### config.mk
export PLATFORM = ihp-sg13g2
export DESIGN_NAME = lcd_report_arbiter
export DESIGN_NICKNAME = d
export VERILOG_FILES = /design/src/rtl/lcd_report_arbiter.sv
export SDC_FILE = /design/constraint.sdc
export NUM_CORES = 1
export LEC_CHECK = 0
export BUFFER_PORTS_ARGS = -buffer_cell sg13g2_buf_2
export CORE_MARGIN = 20
export CORE_UTILIZATION = 25
export CTS_CLUSTER_DIAMETER = 60
export DETAILED_ROUTE_END_ITERATION = 7
export MAX_ROUTING_LAYER = Metal4
export PLACE_DENSITY = 0.47
export SETUP_SLACK_MARGIN = 0.05
export SYNTH_ARGS = -nofsm -noshare
export SYNTH_HDL_FRONTEND = slang
export SYNTH_SLANG_ARGS = --single-unit
export TNS_END_PERCENT = 50
### constraint.sdc
create_clock -name clk -period 3.3 [get_ports clk]
set_input_delay 0 -clock clk [delete_from_list [all_inputs] [get_ports clk]]
set_output_delay 0 -clock clk [all_outputs]
set_load 0.02 [all_outputs]
### src/rtl/lcd_report_arbiter.sv
// lcd_report_arbiter
//   Lets N switch ports take turns reporting a forwarded frame on the single
//   text_lcd display. Pending requests are served in round-robin order. The
//   winner's {DST,SRC} address byte and payload byte are latched onto the LCD
//   lines and held for HOLD_CYCLES cycles, so the LCD refresh loop has time to
//   show the report before the next one replaces it.
//
// Ports
//   clk          system clock (50 MHz)
//   rst          synchronous reset, active low
//   req          per-port report request (level, held until ack)
//   addr_bus     port i address byte at [8i+7:8i], {DST[3:0],SRC[3:0]}
//   payload_bus  port i payload byte at [8i+7:8i]
//   ack          one-hot, single-cycle grant acknowledge
//   addr_out     to text_lcd addr_in
//   payload_out  to text_lcd payload_in
//   grant_id     index of the last granted port
//   busy         high while a report is in its dwell window
//   disp_count   number of reports granted, wraps at 256
//
// Build option
//   LCD_DISP_CNT_EN  when defined, disp_count counts grants. When it is not
//                    defined there is no counter and disp_count is 8'h00.
module lcd_report_arbiter #(
  parameter int N_PORTS     = 4,
  parameter int HOLD_CYCLES = 2500,
  parameter int CNT_W       = 16
) (
  input  logic                 clk,
  input  logic                 rst,
  input  logic [N_PORTS-1:0]   req,
  input  logic [8*N_PORTS-1:0] addr_bus,
  input  logic [8*N_PORTS-1:0] payload_bus,
  output logic [N_PORTS-1:0]   ack,
  output logic [7:0]           addr_out,
  output logic [7:0]           payload_out,
  output logic [2:0]           grant_id,
  output logic                 busy,
  output logic [7:0]           disp_count
);

  typedef enum logic {IDLE = 1'b0, HOLD = 1'b1} state_t;

  state_t             r_state, w_state_nxt;
  logic [N_PORTS-1:0] r_ack, w_ack_nxt;
  logic [7:0]         r_addr, w_addr_nxt;
  logic [7:0]         r_pay, w_pay_nxt;
  logic [2:0]         r_gid, w_gid_nxt;
  logic               r_busy, w_busy_nxt;
  logic [2:0]         r_rr_ptr, w_rr_ptr_nxt;
  logic [CNT_W-1:0]   r_cnt, w_cnt_nxt;

  logic               w_any;
  logic [2:0]         w_sel;
  logic               w_grant;

  // Rotating-priority search. The offsets are scanned from the highest to
  // the lowest, so the requester nearest to rr_ptr is written last and wins.
  always_comb begin
    int idx;
    idx   = 0;
    w_any = |req;
    w_sel = r_rr_ptr;
    for (int k = N_PORTS - 1; k >= 0; k--) begin
      idx = int'(r_rr_ptr) + k;
      if (idx >= N_PORTS) idx = idx - N_PORTS;
      if (req[idx]) w_sel = 3'(idx);
    end
  end

  // Next-state logic and next values of all registered outputs.
  always_comb begin
    w_state_nxt  = r_state;
    w_ack_nxt    = '0;
    w_addr_nxt   = r_addr;
    w_pay_nxt    = r_pay;
    w_gid_nxt    = r_gid;
    w_busy_nxt   = r_busy;
    w_rr_ptr_nxt = r_rr_ptr;
    w_cnt_nxt    = r_cnt;
    w_grant      = 1'b0;
    case (r_state)
      IDLE: begin
        if (w_any) begin
          w_grant          = 1'b1;
          w_ack_nxt[w_sel] = 1'b1;
          w_addr_nxt       = addr_bus[int'(w_sel)*8 +: 8];
          w_pay_nxt        = payload_bus[int'(w_sel)*8 +: 8];
          w_gid_nxt        = w_sel;
          w_busy_nxt       = 1'b1;
          w_cnt_nxt        = CNT_W'(HOLD_CYCLES - 1);
          w_rr_ptr_nxt     = (w_sel == 3'(N_PORTS - 1)) ? 3'd0 : w_sel + 3'd1;
          w_state_nxt      = HOLD;
        end
      end
      HOLD: begin
        // req is not looked at here. The requester drops it in the cycle
        // after ack, and because the dwell is at least 2 cycles that stale
        // level is never sampled.
        if (r_cnt == '0) begin
          w_busy_nxt  = 1'b0;
          w_state_nxt = IDLE;
        end else begin
          w_cnt_nxt = r_cnt - 1'b1;
        end
      end
      default: w_state_nxt = IDLE;
    endcase
  end

  always_ff @(posedge clk) begin
    if (!rst) begin
      r_state  <= IDLE;
      r_ack    <= '0;
      r_addr   <= '0;
      r_pay    <= '0;
      r_gid    <= '0;
      r_busy   <= 1'b0;
      r_rr_ptr <= '0;
      r_cnt    <= '0;
    end else begin
      r_state  <= w_state_nxt;
      r_ack    <= w_ack_nxt;
      r_addr   <= w_addr_nxt;
      r_pay    <= w_pay_nxt;
      r_gid    <= w_gid_nxt;
      r_busy   <= w_busy_nxt;
      r_rr_ptr <= w_rr_ptr_nxt;
      r_cnt    <= w_cnt_nxt;
    end
  end

`ifdef LCD_DISP_CNT_EN
  logic [7:0] r_disp;
  always_ff @(posedge clk) begin
    if (!rst)         r_disp <= '0;
    else if (w_grant) r_disp <= r_disp + 8'd1;
  end
  assign disp_count = r_disp;
`else
  logic w_unused_grant;
  assign w_unused_grant = w_grant;
  assign disp_count     = 8'h00;
`endif

  assign ack         = r_ack;
  assign addr_out    = r_addr;
  assign payload_out = r_pay;
  assign grant_id    = r_gid;
  assign busy        = r_busy;

endmodule

== After elaboration in Yosys (flattened, before gate mapping) ==
Cells that the tools add are included.

* Bits in registers: 44
* Input port bits: 70
* Output and inout bits: 32
* Word-level logic and storage cells: 75

* Add/sub/neg operators: 9
* Magnitude comparators: 10
* Equal/unequal tests: 4
* Shift-type cells: 2
* Muxes and demuxes: 32
* Bitwise logic cells: 3
* Reduce and logical (&&, ||, !) cells: 7

{| class="wikitable"
|+ Operators with widths
! operator !! count
|-
| $lt 32x4->1 const B || 4
|-
| $mux 32 || 4
|-
| $shiftx 32x7->8 || 2
|-
| $mux 16 || 2
|-
| $pmux 16 s2 || 1
|-
| $logic_not 16->1 || 1
|-
| $sub 16x1->16 const B || 1
|-
| $mux 3 || 5
|-
| $sub 4x3->5 const B || 3
|-
| $mux 1 || 13
|-
| $ge 4x3->1 const B || 3
|-
| $add 3x2->4 const B || 2
|-
| $bmux 1 s2 || 4
|-
| $reduce_and 2->1 || 3
|-
| $add 3x1->4 const B || 1
|-
| $ne 2x2->1 const B || 2
|-
| $pmux 1 s2 || 2
|-
| $reduce_or 4->1 || 1
|-
| $sub 3x3->4 const B || 1
|-
| $add 3x1->3 const B || 1
|-
| $eq 3x2->1 const B || 1
|-
| $ge 3x1->1 const B || 1
|-
| $ge 3x3->1 const B || 1
|-
| $lt 3x3->1 const B || 1
|-
| 5 further kinds || 7
|}

== Depth between registers and ports, before layout ==
Gate-level depths: netlist (run 1).

* Depth after elaboration: 14
* Gate-level depth with buffers: 9
* Gate-level depth less buffers: 6

== Worst setup path before layout (run 1) ==
Ideal clock, no wire load.

* Path type: register to register
* Start: register r_rr_ptr[1]
* End: register r_addr[0] (netlist: addr_out[0])
* Setup time: 0.127 ns
* Arrival time: 1.146 ns
* Required time: 3.173 ns
* Path slack: 2.027 ns
* Stages on the path, launching flop included: 10
* Path buffers: 3
* Clock period less this slack: 1.273 ns
* Cells stage by stage: dfrbpq_1 -> buf_8 -> nand2_2 -> a21o_1 -> a221oi_1 -> and4_1 -> buf_8 -> buf_16 -> a22oi_1 -> o21ai_1

* Cells in the longest elaborated chain, start to end: 11
* Elaborated cells between the ends (all ways): 32
* Classes of those cells: 7 x add/sub; 4 x order compare; 1 x shift; 20 x mux

{| class="wikitable"
|+ RTL lines
! what !! RTL line !! RTL
|-
| from (decl) || 50 || <nowiki>logic [2:0] r_rr_ptr, w_rr_ptr_nxt;</nowiki>
|-
| from (signal assigned) || 128 || <nowiki>r_rr_ptr <= w_rr_ptr_nxt;</nowiki>
|-
| $add 3x2->4 || 65 || <nowiki>idx = int'(r_rr_ptr) + k;</nowiki>
|-
| $sub 4x3->5 / $ge 4x3->1 (equally long branches) || 66 || <nowiki>if (idx >= N_PORTS) idx = idx - N_PORTS;</nowiki>
|-
| $mux 32 || 66 ||
|-
| $bmux 1 s2 || 67 || <nowiki>if (req[idx]) w_sel = 3'(idx);</nowiki>
|-
| $mux 1 (not written as such) (2 in a row) || 67 ||
|-
| $mux 3 (3 in a row) || 67 ||
|-
| $mux 3 * || 67 ||
|-
| $shiftx 32x7->8 * || 87 || <nowiki>w_addr_nxt = addr_bus[int'(w_sel)*8 +: 8];</nowiki>
|-
| to (signal assigned) || 124 || <nowiki>r_addr <= w_addr_nxt;</nowiki>
|-
| to (decl) || 46 || <nowiki>logic [7:0] r_addr, w_addr_nxt;</nowiki>
|}

Mark *: on every way between the ends. The rest lies on a longest branch, timed or not. The select of a mux whose other input is x is not followed.
A chain may end at the register's enable or synchronous reset.

== Worst setup path after layout (run 1) ==
* Start: register r_rr_ptr[1]
* End: register r_addr[2] (netlist: addr_out[2])

Same word-level chain as after synthesis.

==> results of run 1 <==
==> Yosys cell counts, drive strengths merged <==
master       count
a21o             4
a21oi           36
a221oi           3
a22oi           17
and2             3
and3             3
and4             2
buf             25
dfrbpq          44
dlygate4sd1      1
dlygate4sd2      1
inv              8
mux2            16
nand2           14
nand2b           7
nand3            8
nand3b           1
nand4            2
nor2            20
nor2b           24
nor3            10
nor4             5
o21ai           36
or2              2
or3              3
or4              1
tiehi            1
tielo            1
xor2             1
==> final cells by class <==
type | count | share of cell area
clock buffer | 9 | 0.0208
clock inverter | 4 | 0.00347
timing repair buffer | 132 | 0.206
inverter | 8 | 0.00723
sequential | 44 | 0.344
tie | 52 | 0.0602
multi-input combinational | 218 | 0.359
==> power breakdown <==
| part | total, mW | internal [mW] | switching (mW) |
|---|---|---|---|
| clock | 0.226 | 0.104 | 0.122 |
| sequential | 0.802 | 0.780 | 0.0215 |
| combinational | 0.268 | 0.124 | 0.144 |
==> flip-flops by register name, summed over array words and instances, names as in the netlist <==
register and count:
r_cnt 16, r_state 1, ack 4, addr_out 8, grant_id 3, payload_out 8
r_rr_ptr 3, busy 1
==> cells in the final DEF, fill, tap and decap left out, types with 11 or more instances in the layout <==
cell	n
dlygate4sd3_1	18
a22oi_1	17
nor2b_1	24
buf_1	21
tiehi	44
buf_2	93
nand2_1	12
o21ai_1	36
inv_1	11
nor2_1	19
mux2_1	16
a21oi_1	36
dfrbpq_1	44
==> how the worst max path moves through the flow <==
stage	startpoint	end	slack, ns	cells past startpoint
detailed placement	r_rr_ptr[1]	addr_out[2]	1.45	10
CTS	r_rr_ptr[1]	addr_out[2]	1.44	10
global route	r_rr_ptr[1]	payload_out[6]	1.25	10
global placement	r_rr_ptr[1]	addr_out[2]	1.50	10
floorplan	r_rr_ptr[1]	addr_out[0]	2.03	9
finish	r_rr_ptr[1]	addr_out[2]	1.45	10
==> metal layers <==
| metal | vias up | wire, um |
|---|---|---|
| Metal1 | 1371 | - |
| Metal2 | 1096 | 5510 |
| Metal3 | 10 | 5780 |
| Metal4 | 0 | 16 |
| Metal5 | - | 0 |
==> worst max-delay path, stage by stage, from the launching register on <==
cell and delay [ns]:
dfrbpq_1 0.19, buf_1 0.16, or3_1 0.13, nand4_1 0.14, nand2_1 0.19, buf_1 0.20, buf_1 0.20, buf_1 0.20
mux2_1 0.20, a22oi_1 0.08, o21ai_1 0.06
==> logic make-up (layout without fill, tap and decap cells) <==
kind of cell	Yosys count	in the layout
and+or+nand+nor	105	105
AOI/OAI and AO/OA	96	96
DFF	44	44
buffers and inverters	35	153
muxes	16	16
other	2	52
xor gates and xnor gates	1	1
==> through the flow <==
stage               worst slack (ns)  cells   util  power [mW]  area [um^2]
floorplan                       2.03    349      -       0.988         5170
CTS                             1.44    467  0.343        1.31         6270
finish                          1.45    467  0.343        1.30         6270
detailed placement              1.45    436  0.319        1.07         5830
global placement                1.50    436  0.319        1.07         5830
global route                    1.25    467  0.343        1.37         6270
==> timing repair <==
action	4_1_cts	5_1_grt
hold endpoints to repair	19	0
setup buffers	0	0
hold buffers	18	0
==> summary.txt, run 1 <==
Flow run
  – Max_cap viols: 0

GRT
  – GR Overflow Total: 0
  – GRT Total Usage: 0.0687
  – First-pass GRT wire length: 17.8 mm
  – Largest net degree at the start of global routing: 9
  – Metal4 usage: 0
  – Vias in the first global route: 2792
  – Busiest grt layer: Metal2
  – Initial antenna violation count: 0
  – Metal3 Use GR: 0.0929
  – GR Layer Usage Metal2: 0.106

Worst setup path
  – R2r endpoint: addr_out[2]
  – Kind of critical path: reg -> reg
  – Critical Path Start Type: register
  – Critical Path Sink Type: register
  – Path depth of the worst reg2reg path: 10
  – Arr. time, crit path: 1.95 ns
  – Crit-path max FO: 8
  – Reg-to-reg startpoint: r_rr_ptr[1]
  – WP data required: 3.41 ns
  – R2R setup slack: 1.45 ns

Die
  – Initial Util: 0.263
  – Die Area: 31900 um^2
  – Num ports: 102
  – Die Ht: 179 um
  – Tapcells: 0
  – Core area: 18300 um^2
  – Site Rows: 35
  – Die Wd: 179 um

Power
  – Leak pwr: 776 nW
  – Power density cells: 207 nW/um^2
  – Peak supply drop: 2530 uV

Yosys
  – Synthesized flop and latch total: 44
  – Area contributors post-synth: dfrbpq_1 45%, a21oi_1 6.8%, o21ai_1 6.8%
  – Simple-gate area share of the yosys netlist: 0.211
  – Multiplexer area fraction after synthesis: 0.0604
  – Cell area after synthesis: 4810 um^2
  – XOR/XNOR share of the synthesized area: 0.00302
  – Post-synth top area cell: dfrbpq_1
  – Synth top area share: 0.448
  – Post-synthesis compound-gate area fraction: 0.194
  – Unique cell type count in the Yosys netlist: 37
  – Gate count of the mapped netlist: 299
  – Post-Syn Area per Cell: 16.1 um^2
  – Synthesis warning total: 1
  – Sequential fraction of the synthesis area: 0.448
  – Largest family of logic cells by synthesized area: simple AND/OR/NAND/NOR gates

Min path
  – Worst Hold Depth: 4
  – Hold_sp: addr_bus[0]
  – Hold crit path type: in -> reg
  – Hold endpoint: addr_out[0]

Finish
  – Area growth syn-to-layout: 30.4%
  – Fraction of layout cells with a size suffix above 1: 0.240
  – Filler cell count: 1220
  – Register area: 2160 um^2
  – Antenna diodes: 0
  – Layout Nets: 535
  – Multi-input logic area: 2250 um^2

Timing
  – Final hold slack: 0.0256 ns
  – # setup viols final: 0
  – Setup tns final: 0 ns
  – Slew Viols, Final: 0
  – Highest clock rate: 542 MHz
  – Final Critical Period: 1.85 ns
  – Max-fanout violation count: 0
  – Final hold vios: 0
  – Max_slew headroom: 0.846
  – Worst-Margin Slew: 0.387 ns
  – Period utilisation layout: 0.559
  – Clock Skews: 0.00567 ns
  – RSZ-0062 raised after global routing: no

Routing
  – DR iter-0 viols: 78
  – Initial DRT Pass Iterations: 4
  – DRC viols: 0
  – Routed WL: 11.3 mm
  – Avg WL per Cell: 24.2 um
  – Via count: 2477
  – Via-per-instance ratio: 5.30
  – Post-DRT Antenna Nets: 0

CTS
  – Root buffer cell: buf_4
  – Reg clk slew, reported paths: 0.05 ns
  – Post-CTS sizing: 0
  – Total CTS buffers: 9
  – Largest buffer count on any clock path: 2
  – H-Tree Depth: 3
  – Worst-Skew Late Latency: 0.23 ns
  – CTS sink count: 44
  – CTS tree: done

Placement
  – PortBufs: 93
  – Post-DP HPWL: 9.04 mm
  – Global placer's final weighted congestion: 0.776

Status
  – Status: finished, final reports clean
No activity file was read; power rests on OpenSTA's default activity.
==> run 2: changes to the inputs <==
==> constraint.sdc (replaced) <==
create_clock -name clk -period 1.84 [get_ports clk]
set_input_delay 0 -clock clk [delete_from_list [all_inputs] [get_ports clk]]
set_output_delay 0 -clock clk [all_outputs]
set_load 0.02 [all_outputs]
==> summary.txt, run 2 (same netlist as run 1, synthesis figures left out) <==
GRT
  – Initial antenna violation count: 0
  – First-pass GRT wire length: 17.9 mm
  – GRT Total Usage: 0.0697
  – Largest net degree at the start of global routing: 9
  – Vias in the first global route: 2870
  – GR Overflow Total: 0

CTS
  – Post-CTS sizing: 0
  – CTS tree: done
  – Total CTS buffers: 9
  – Hold_buf cts: 17
  – H-Tree Depth: 3
  – Root buffer cell: buf_4
  – CTS sink count: 44
  – Reg clk slew, reported paths: 0.05 ns
  – Worst-Skew Late Latency: 0.24 ns
  – Largest buffer count on any clock path: 2
  – Setup Buffers After CTS: 0

Die
  – Die Wd: 179 um
  – Site Rows: 35
  – Initial Util: 0.263
  – Tapcells: 0
  – Num ports: 102
  – Die Ht: 179 um
  – Die Area: 31900 um^2
  – Core area: 18300 um^2

Routing
  – Metal4 wire length: 105 um
  – Via-per-instance ratio: 5.27
  – DRC viols: 0
  – Avg WL per Cell: 24.4 um
  – Post-DRT Antenna Nets: 0
  – Metal2 WL: 5.45 mm
  – DR iter-0 viols: 107
  – WL Metal3: 6.07 mm
  – Initial DRT Pass Iterations: 4
  – Via count: 2514
  – Top Layer Used: Metal4
  – Routed WL: 11.6 mm

Power
  – Power density cells: 369 nW/um^2
  – Peak supply drop: 6200 uV
  – Leak pwr: 769 nW
  – Total power: 2.34 mW

Timing
  – Max_slew headroom: 0.859
  – Final Critical Period: 1.50 ns
  – # setup viols final: 0
  – Max-fanout violation count: 0
  – Final hold vios: 0
  – Period utilisation layout: 0.816
  – Worst-Margin Slew: 0.354 ns
  – RSZ-0062 raised after global routing: no
  – Setup tns final: 0 ns
  – Slew Viols, Final: 0
  – Final hold slack: 0.0158 ns
  – Highest clock rate: 666 MHz
  – Clock Skews: 0.00859 ns

Worst setup path
  – Crit-path max FO: 8
  – Kind of critical path: reg -> reg
  – Arr. time, crit path: 1.60 ns
  – CP peak stage delay: 0.29 ns
  – WP data required: 1.94 ns
  – Worst-path cell chain: buf_1 -> nor3_1 -> o21ai_1 -> a21o_1 -> and4_1 -> buf_1 -> a22oi_1 -> o21ai_1
  – Worst path slowest cell: and4_1
  – Reg-to-reg startpoint: r_rr_ptr[1]
  – Critical Path Sink Type: register
  – CP Launch Point: r_rr_ptr[1]
  – Critical Path Start Type: register

Finish
  – Top reg by flops: r_cnt
  – Commonest non-fill, non-tap cell in the layout: buf_2
  – Most frequent cells in the layout: 94 x buf_2, 44 x dfrbpq_1, 44 x tiehi
  – Filler cell count: 1238
  – Layout Nets: 545
  – Final instance area: 6350 um^2
  – Max FFs per register: 16
  – Fraction of layout cells with a size suffix above 1: 0.239
  – Antenna diodes: 0
  – Area growth syn-to-layout: 32.1%

Min path
  – Hold crit path type: in -> reg
  – Hold_sp: payload_bus[4]

Placement
  – Dpl cell area: 5910 um^2
  – Global placer's final weighted congestion: 0.776
  – Post-DP HPWL: 9.33 mm
  – PortBufs: 93

Flow run
  – Max_cap viols: 0

Status
  – Status: finished, final reports clean
## run 2: changes by cell type in the layout (fill, tap and decap cells not counted)
| cell | delta |
|---|---|
| buf_1 | +8 |
| buf_2 | +1 |
| buf_4 | +1 |
## run 2: report_power, final
group,internal [mW],switching [mW]
registers,1.40,0.0408
clock network,0.186,0.224
logic,0.230,0.262
total,1.82,0.527
## run 2: area by class of cell
class,instances,area (um^2),area share
clock buffer,9,131,0.0206
tie,52,377,0.0594
inverter,8,45.4,0.00714
sequential,44,2160,0.339
timing repair buffer,142,1370,0.216
multi-input combinational,218,2250,0.354
clock inverter,4,21.8,0.00343
## run 2: worst paths after layout
kind               endpoint  slack [ns]  cells after the start
min          payload_out[4]        0.02                      4
max reg2reg  payload_out[6]        0.34                      8
max          payload_out[6]        0.34                      8
min reg2reg        r_cnt[2]        0.31                      2
## run 2: per-layer routing
| layer | vias up | global-route usage |
|---|---|---|
| Metal5 | - | - |
| Metal4 | 0 | 0 |
| Metal3 | 26 | 0.0946 |
| Metal2 | 1097 | 0.107 |
| Metal1 | 1391 | - |
## run 2: metrics by stage
| stage | std cells | util | setup slack (ns) |
|---|---|---|---|
| after floorplan | 349 | - | 0.567 |
| after global placement | 446 | 0.323 | 0.370 |
| after detailed placement | 446 | 0.323 | 0.337 |
| after CTS | 476 | 0.347 | 0.331 |
| after global routing | 477 | 0.347 | 0.160 |
| final | 477 | 0.347 | 0.339 |
## run 2: critical path: cells and delay by family (launching register included)
family          cells  cell delay, ns
compound gates      4            0.40
buf+inv             2            0.38
simple gates        2            0.35
flops               1            0.24
==> run 3: changes to the inputs <==
==> constraint.sdc (replaced) <==
create_clock -name clk -period 1.55 [get_ports clk]
set_input_delay 0 -clock clk [delete_from_list [all_inputs] [get_ports clk]]
set_output_delay 0 -clock clk [all_outputs]
set_load 0.02 [all_outputs]
==> summary.txt, run 3 (same netlist as run 1, synthesis figures left out) <==
Timing
  – Final Critical Period: 1.38 ns
  – Highest clock rate: 724 MHz
  – Final hold vios: 0
  – Slew Viols, Final: 0
  – RSZ-0062 raised after global routing: no
  – Max_slew headroom: 0.878
  – Worst-Margin Slew: 0.307 ns
  – Period utilisation layout: 0.891
  – Max-fanout violation count: 0
  – Final hold slack: 0.0194 ns
  – Clock Skews: 0.00466 ns
  – # setup viols final: 0
  – Setup tns final: 0 ns

CTS
  – Setup Buffers After CTS: 0
  – Largest buffer count on any clock path: 2
  – CTS sink count: 44
  – Total CTS buffers: 9
  – Reg clk slew, reported paths: 0.05 ns
  – Root buffer cell: buf_4
  – CTS tree: done
  – Worst-Skew Late Latency: 0.23 ns
  – H-Tree Depth: 3

Min path
  – Hold crit path type: in -> reg

Finish
  – Antenna diodes: 0
  – Commonest non-fill, non-tap cell in the layout: buf_2
  – Fraction of layout cells with a size suffix above 1: 0.254
  – Area growth syn-to-layout: 34.4%
  – Max FFs per register: 16
  – Most frequent cells in the layout: 101 x buf_2, 44 x dfrbpq_1, 44 x tiehi
  – Final instance area: 6460 um^2
  – Top reg by flops: r_cnt
  – Layout Nets: 552

Worst setup path
  – Crit-path max FO: 8
  – Critical Path Start Type: register
  – Arr. time, crit path: 1.48 ns
  – Critical Path Sink Type: register
  – Kind of critical path: reg -> reg
  – WP data required: 1.65 ns

Die
  – Core area: 18300 um^2
  – Die Area: 31900 um^2
  – Num ports: 102
  – Site Rows: 35
  – Die Ht: 179 um
  – Tapcells: 0
  – Die Wd: 179 um
  – Initial Util: 0.263

GRT
  – GRT Total Usage: 0.0674
  – Largest net degree at the start of global routing: 9
  – Initial antenna violation count: 0
  – First-pass GRT wire length: 17.2 mm
  – Vias in the first global route: 2776
  – GR Overflow Total: 0

Routing
  – DRC viols: 0
  – Routed WL: 11.5 mm
  – Avg WL per Cell: 23.8 um
  – Via-per-instance ratio: 5.28
  – Post-DRT Antenna Nets: 0
  – Initial DRT Pass Iterations: 4
  – Via count: 2557
  – DR iter-0 viols: 107

Flow run
  – Max_cap viols: 0

Placement
  – PortBufs: 93
  – Global placer's final weighted congestion: 0.781
  – Post-DP HPWL: 9.22 mm
  – Dpl cell area: 5980 um^2

Power
  – Leak pwr: 771 nW
  – Peak supply drop: 2270 uV
  – Total power: 2.79 mW
  – Power density cells: 431 nW/um^2

Status
  – Status: finished, final reports clean
run 3: critical path, cell delays in order, from the launching register on:
cell and delay (ns):
dfrbpq_1 0.22, nand2_2 0.05, a21o_1 0.12, a221oi_1 0.22
and4_2 0.34, buf_2 0.17, a22oi_1 0.08, o21ai_1 0.05
run 3: what timing repair did:
action	4_1_cts	5_1_grt
hold buffers	19	1
gates resized for setup	0	4
endpoints found under the hold margin	19	1
endpoints found under the setup margin	0	15
run 3: power breakdown:
group	switching (mW)	internal (mW)
clock network	0.257	0.221
registers	0.0445	1.66
logic	0.314	0.289
total	0.616	2.17
run 3: layer usage:
metal,GRT usage,routed length (um),vias up
Metal5,-,0,-
Metal4,0,100,0
Metal3,0.0917,5940,21
Metal2,0.103,5470,1129
Metal1,-,-,1407
run 3: worst paths after layout:
kind,from,to,slack [ns],cells after the start
setup reg to reg,r_rr_ptr[1],addr_out[3],0.17,7
hold / removal,addr_bus[0],addr_out[0],0.02,4
setup / recovery,r_rr_ptr[1],addr_out[3],0.17,7
hold reg to reg,r_cnt[2],r_cnt[2],0.30,2
run 3: stage by stage:
stage	setup WS (ns)	instances	utilization
after global routing	0.0542	484	0.353
after detailed placement	0.103	451	0.327
after floorplan	0.277	349	-
final	0.169	484	0.353
after CTS	0.0811	483	0.352
after global placement	0.138	451	0.327
run 3: final cells by class:
type	count	area [um^2]
clock buffers	9	131
clock inverters	4	21.8
fillers	1195	11800
inverters	8	45.4
multi-input cells	218	2250
flip-flops and latches	44	2160
tie cells	52	377
repair buffers	149	1480
